## src/rtl/hv_stream_packer.sv

```systemverilog
// Serialises finished hypervectors into DW-bit AXI-Stream beats through a two-entry ping-pong buffer.
// Counts vectors per job, flags the final beat with dst_last and pulses done once the job drains.
module hv_stream_packer #(
    parameter int unsigned HV_W  = 1024,
    parameter int unsigned DW    = 64,
    parameter int unsigned CNT_W = 30
) (
    input  logic              clk,
    input  logic              rst,
    input  logic              start,
    input  logic [CNT_W-1:0]  vec_total,
    input  logic              in_valid,
    input  logic [HV_W-1:0]   in_data,
    output logic              in_ready,
    output logic [DW-1:0]     dst_data,
    output logic              dst_valid,
    input  logic              dst_ready,
    output logic              dst_last,
    output logic              busy,
    output logic              done
);

    localparam int unsigned BEATS = HV_W / DW;
    localparam int unsigned BW    = (BEATS > 1) ? $clog2(BEATS) : 1;

    typedef enum logic [1:0] {
        IDLE = 2'd0,
        RUN  = 2'd1,
        FIN  = 2'd2
    } state_t;

    state_t state;
    state_t state_nx;

    // Each entry viewed as BEATS slices so slice k is in_data[k*DW +: DW].
    logic [BEATS-1:0][DW-1:0] mem [2];

    logic             rd_ptr;
    logic             wr_ptr;
    logic [1:0]       entries;
    logic [BW-1:0]    beat_idx;
    logic [CNT_W-1:0] total_q;
    logic [CNT_W-1:0] vec_sent;
    logic [CNT_W-1:0] vec_accepted;

    logic push;
    logic pop;
    logic beat_hs;
    logic last_beat;
    logic last_vec;

    // Handshake decode
    always_comb begin
        beat_hs   = dst_valid && dst_ready;
        last_beat = (beat_idx == BW'(BEATS - 1));
        last_vec  = (vec_sent == (total_q - CNT_W'(1)));
        pop       = beat_hs && last_beat;
        push      = in_valid && in_ready;
    end

    // State register
    always_ff @(posedge clk) begin
        if (!rst) begin
            state <= IDLE;
        end else begin
            state <= state_nx;
        end
    end

    // Next-state logic
    always_comb begin
        state_nx = state;
        case (state)
            IDLE: begin
                if (start) begin
                    state_nx = (vec_total == '0) ? FIN : RUN;
                end
            end
            RUN: begin
                if (pop && last_vec) begin
                    state_nx = FIN;
                end
            end
            FIN:     state_nx = IDLE;
            default: state_nx = IDLE;
        endcase
    end

    // Output decode; all terms come from registered state, no input-to-output paths.
    always_comb begin
        in_ready  = 1'b0;
        dst_valid = 1'b0;
        dst_data  = '0;
        dst_last  = 1'b0;
        busy      = (state != IDLE);
        done      = (state == FIN);
        if (state == RUN) begin
            in_ready  = (entries < 2'd2) && (vec_accepted < total_q);
            dst_valid = (entries != 2'd0);
        end
        if (dst_valid) begin
            dst_data = mem[rd_ptr][beat_idx];
            dst_last = last_beat && last_vec;
        end
    end

    // Buffer bookkeeping and job counters
    always_ff @(posedge clk) begin
        if (!rst) begin
            rd_ptr       <= 1'b0;
            wr_ptr       <= 1'b0;
            entries      <= 2'd0;
            beat_idx     <= '0;
            total_q      <= '0;
            vec_sent     <= '0;
            vec_accepted <= '0;
        end else begin
            if ((state == IDLE) && start) begin
                total_q      <= vec_total;
                vec_sent     <= '0;
                vec_accepted <= '0;
                beat_idx     <= '0;
            end
            if (push) begin
                wr_ptr       <= ~wr_ptr;
                vec_accepted <= vec_accepted + CNT_W'(1);
            end
            if (beat_hs) begin
                beat_idx <= last_beat ? '0 : beat_idx + BW'(1);
            end
            if (pop) begin
                rd_ptr   <= ~rd_ptr;
                vec_sent <= vec_sent + CNT_W'(1);
            end
            case ({push, pop})
                2'b10:   entries <= entries + 2'd1;
                2'b01:   entries <= entries - 2'd1;
                default: entries <= entries;
            endcase
        end
    end

    // Vector storage; contents are don't-care while the entry is not counted.
    always_ff @(posedge clk) begin
        if (push) begin
            mem[wr_ptr] <= in_data;
        end
    end

endmodule

```

## config.mk

```make
export PLATFORM = asap7
export DESIGN_NAME = hv_stream_packer
export DESIGN_NICKNAME = d
export VERILOG_FILES = /design/src/rtl/hv_stream_packer.sv
export SDC_FILE = /design/constraint.sdc
export NUM_CORES = 2
export LEC_CHECK = 0
export BUFFER_PORTS_ARGS = -buffer_cell BUFx2_ASAP7_75t_R
export CORE_UTILIZATION = 30
export CORNER = WC
export CTS_BUF_LIST = BUFx8_ASAP7_75t_R BUFx16f_ASAP7_75t_R
export DETAILED_ROUTE_END_ITERATION = 8
export PLACE_DENSITY_LB_ADDON = 0.1
export SYNTH_ARGS = -nofsm -noshare
export SYNTH_HDL_FRONTEND = slang
export SYNTH_SLANG_ARGS = --single-unit
```

## constraint.sdc

```tcl
# times in ps, capacitances in fF
create_clock -name clk -period 796 [get_ports clk]
set_input_delay 79.6 -clock clk [delete_from_list [all_inputs] [get_ports clk]]
set_output_delay 79.6 -clock clk [all_outputs]
set_load 2 [all_outputs]
```

; ---- Yosys cells after proc, flatten, opt, wreduce, memory -nomap -nowiden
; Memories as Yosys holds them, arrays and structs flattened. A register that Yosys moved wholly into a read port is not among the register bits.
; Index checks and enable logic that the tools add are counted.
[word_totals]
register_bits = 100
word_cells = 65
inputBits = 1059
n_memories = 1
ram_bits = 2048
out_inout_bits = 69
[classes]
eq_ne = 8
add_sub_neg = 6
reduce_logical = 16
n_lt_le_gt_ge = 3
mux = 21
bitwise = 2
[mem_list]
columns = name, words, word_bits, read_ports, rd_ports_with_merged_regs, write_ports, line
row1 = mem, 2, 1024, 1, 1, 1, 36  ; logic [BEATS-1:0][DW-1:0] mem [2];
[op_table]
columns = cell, count
row1 = 64-bit binary-select mux with 4-bit select, 1
row2 = 64-bit two-way mux, 2
row3 = 30-bit two-way mux, 3
row4 = 30-bit by 1-bit adder with 30-bit output (second input constant), 2
row5 = 30-bit == test, 1
row6 = 30-bit zero test, 1
row7 = 30-bit < comparator, 1
row8 = 30-bit by 1-bit subtractor with 30-bit output (second input constant), 1
row9 = 4-bit two-way mux, 3
row10 = 2-bit nonzero test, 6
row11 = 2-bit one-hot mux with 2 select lines, 2
row12 = 1-bit logical AND, 7
row13 = 1-bit two-way mux, 7
row14 = 2-bit two-way mux, 3
row15 = 4-bit by 5-bit < comparator with 1-bit output (second input constant), 1
row16 = 4-bit by 1-bit adder with 4-bit output (second input constant), 1
row17 = 2-bit by 1-bit == test with 1-bit output (second input constant), 2
row18 = 2-bit == test (second input constant), 2
row19 = 4-bit == test (second input constant), 1
row20 = 2-bit inequality test (second input constant), 2
row21 = 2-bit by 1-bit adder with 2-bit output (second input constant), 1
row22 = 2-bit zero test, 1
row23 = 2-bit < comparator (second input constant), 1
row24 = 1-bit inverter, 2
row25 = other kinds (2), 2

; ---- Logic depth before layout (Yosys ltp)
[depth]
ltp_word = 7
ltp_mapped = 14
depth_no_buf = 9

; ---- Worst setup path before layout
; No wires, ideal clock.
[synth_timing]
path_kind = register to register
from = reg vec_sent[2]
to = reg vec_sent[29]
period_less_slack_ps = 712.8
stages_incl_launch_ff = 10
setup_ps = 28.3
slack_ps = 83.2
t_required_ps = 767.7
n_path_buf = 0
t_arrival_ps = 684.5
cell_sequence = DFFHQNx1 OR5x1 OR4x2 OR4x2 OR4x2 OR5x2 OR4x1 INVx1 AND3x1 OA21x2
[synth_via]
elab_chain_len = 2
[synth_rtl]
columns = item, line
row1 = "start, declared", 43  ; logic [CNT_W-1:0] vec_sent;
row2 = "start signal, assigned", 133  ; vec_sent <= vec_sent + CNT_W'(1);
row3 = 30-bit by 1-bit adder with 30-bit output, 133
row4 = 30-bit two-way mux, 131  ; if (pop) begin
; No other way between the ends.
; A chain may end at the register's enable or synchronous reset.

==> impl_metrics.ini <==
[status]
run_status = finished, violations left
violations = negative setup slack

[clock_tree]
cts_max_level = 4
clk_pin_slew_ps = 22
cts_buffers = 142
clockBufferDepth = 4
clockRootBuffer = BUFx16f
insertion_delay_ps = 160
clock-sinks = 2149
cts_tree = done

[timing]
slew_headroom = 0.186
fin_crit_sh = 1.06
hold_ws_ps = 4.22
slew_violations = 0
clock.fmax_mhz = 1190
worst_slew_pin_slew_ps = 261
final.setup_skew_ps = 17.5
setup-tns-final_ps = -1654
finalWorstPathRequiredPeriod_ps = 842
finalSetupViolCount = 63
rsz0062_at_grt = true
hold_viol = 0
setup_ws_ps = -45.6

[layout]
nFillCells = 24300
nets = 16600
area_growth_syn_to_layout_pct = 27.8
design_area_um2 = 1850
layout-drive-gt1-share = 0.501
antenna_cells = 0

[synthesis]
synthSimpleGateAreaFrac = 0.231
synth_top_area_share = 0.432
synth_commonest_cells = DFFHQNx1 (2149), AO21x1 (1822), NAND2x1 (1320), INVx1 (1116), OA211x2 (1081)
synth_comb_area_leader = compound AO/OA/AOI/OAI gates
synthAdderAreaFrac = 0.000452
yosys.area.top_type = DFFHQNx1
yosys_warnings = 1
synth_xor_area_frac = 0.00576
yosysMostFrequentCell = DFFHQNx1
yosysUniqueCellTypes = 41
synth_fp_nets = 12700
async_flop_share = 0
synth_compound_area_frac = 0.247
syn_area_per_cell_um2 = 0.125
ys_seq_elements = 2149
synth_area_leaders = DFFHQNx1 (43%), AO21x1 (11%), OA211x2 (8.7%), NAND2x1 (8.0%), AND2x2 (6.4%)
seq_area_frac_synth = 0.432
synthFlopType = DFFHQNx1
synthesis.area_um2 = 1450
synthCells = 11600

[pwr]
ir_drop_mv = 2.21
p_per_area_nw_per_um2 = 4540
p_total_mw = 8.41
leakagePower_nw = 25600

[routing]
wl_per_cell_um = 3.13
drt_wl_total_mm = 51.5
drc = 0
viasPerCell = 7.51
first_pass_iters = 4
drt-initial-drc-count = 2410
ant_nets = 0
num_vias = 124000

[floorplanning]
num_rows = 257
die_y_um = 71.5
dieWidth_um = 71.5
core-area_um2 = 4820
die_area_um2 = 5120
io_pins = 1128
start_util = 0.301

[placed_design]
gp_congestion = 0.574
post-dp-hpwl_mm = 35.1
place_area_um2 = 1530
port_buffers = 1127

[setup_path]
critPathBufInv = 5
worstPathRequired_ps = 716
start_kind = register
crit_chain = BUFx16f, BUFx12f, BUFx12f, BUFx12f, OA211x2, OA21x2, OR4x1, AND3x1, OA21x2, BUFx6f
cpMostUsedCell = BUFx12f
cpMaxStageDelayCell = DFFHQNx3
end_kind = primary output
cp.arrival_ps = 762
cp_max_fo = 8
max_stage_delay_ps = 125
critPathKind = register to primary output
cp_top_family = buffers and inverters

[flow_run]
cap_viol_max_count = 0

[min_path]
worstHoldPathType = primary input to register

[global_route]
grt-ovfl-total = 0
grt_max_degree = 94
grt_pass1_wl_mm = 69.6
grtUsageTotal = 0.111
grt_pass1_vias = 109000
cell usage in the layout, fill, tap and decap left out, drive strengths merged, types with 5 or more instances in the layout:
cell type / instances
DFFHQN: 2149
OR2: 18
MAJ: 5
AOI21: 5
OR3: 38
XOR2: 18
AO221: 5
NOR2: 807
CKINVDC: 5
AO22: 6
OR5: 11
OA21: 636
AND2: 1061
AND4: 24
INV: 1184
OAI21: 8
XNOR2: 34
OR4: 276
AND5: 16
NAND2: 1320
AO21: 1822
OA211: 1081
AO33: 6
AOI211: 7
BUF: 4906
AND3: 199
worst register-to-register path, stage delays in order (launching register included):
cell and delay (ps):
DFFHQNx1 81, BUFx3 36, XNOR2x1 27, OA211x2 58, OA211x2 56, OA211x2 55
AO221x1 58, AOI221x1 54, AND3x4 71, BUFx10 58, BUFx12f 60, NOR2x1 85
AO21x1 39, BUFx2 30
cells by family after synthesis:
group                      after synthesis
AOI/OAI and AO/OA                     3593
xor gates and xnor gates                52
adders and majority gates                5
buffers and inverters                 2073
DFF                                   2149
and+or+nand+nor                       3772
routing by layer:
metal | track usage | wire, um | up-vias
M1 | - | - | 46500
M2 | 0.273 | 21700 | 69400
M3 | 0.218 | 23600 | 6628
M4 | 0.0276 | 4380 | 1000
M5 | 0.0241 | 1810 | 10
M6 | 0 | 2 | 2
M7 | 0 | 0 | -
sequential cells by signal (all words and copies together), names as in the netlist, 2 cells and up, named ones only:
name	cells
total_q	30
mem	2048
entries	2
state	2
vec_sent	30
beat_idx	4
vec_accepted	30
what timing repair did:
item | CTS | global route
hold buffers | 2674 | 311
resized for setup | 326 | 340
endpoints found under the hold margin | 2099 | 299
gates cloned | 10 | 49
endpoints found under the setup margin | 66 | 550
setup buffers | 30 | 36
pin swaps | 49 | 169
area by class of cell:
| type | count | area [um2] | share of cell area |
|---|---|---|---|
| Tap cell | 773 | 22.5 | 0.0122 |
| Clock inverter | 73 | 6.21 | 0.00335 |
| Timing Repair Buffer | 4728 | 391 | 0.211 |
| Clock buffer | 178 | 53.5 | 0.0288 |
| Sequential cell | 2149 | 627 | 0.338 |
| Multi-Input combinational cell | 7422 | 704 | 0.380 |
| Inverter | 1116 | 49.0 | 0.0264 |
path summary, 6_finish.rpt:
check / startpoint / endpoint / slack, ps / depth (start not counted)
max: register / dst_data[33] / -46 / 10
min: in_data[518] / mem[0][518] / 4 / 3
max reg2reg: total_q[13] / mem[0][854] / 14 / 13
min reg2reg: vec_accepted[29] / vec_accepted[29] / 88 / 1
metrics by stage:
stage          setup slack, ps  std cells   util
2_1_floorplan             83.2      11600      -
3_3_place_gp              18.5      13100  0.318
3_5_place_dp              16.6      13100  0.318
4_1_cts                  -80.3      16000  0.374
5_1_grt                  -79.0      16400  0.385
6_report                 -45.6      16400  0.385
power breakdown:
group | total [mW] | internal, mW | leakage [nW] | switching (mW)
logic | 2.24 | 1.36 | 18100 | 0.855
clock network | 2.13 | 1.14 | 1240 | 0.985
registers | 4.04 | 3.68 | 6330 | 0.356
total | 8.41 | 6.19 | 25600 | 2.20
Power figures use the tool's default switching activity.
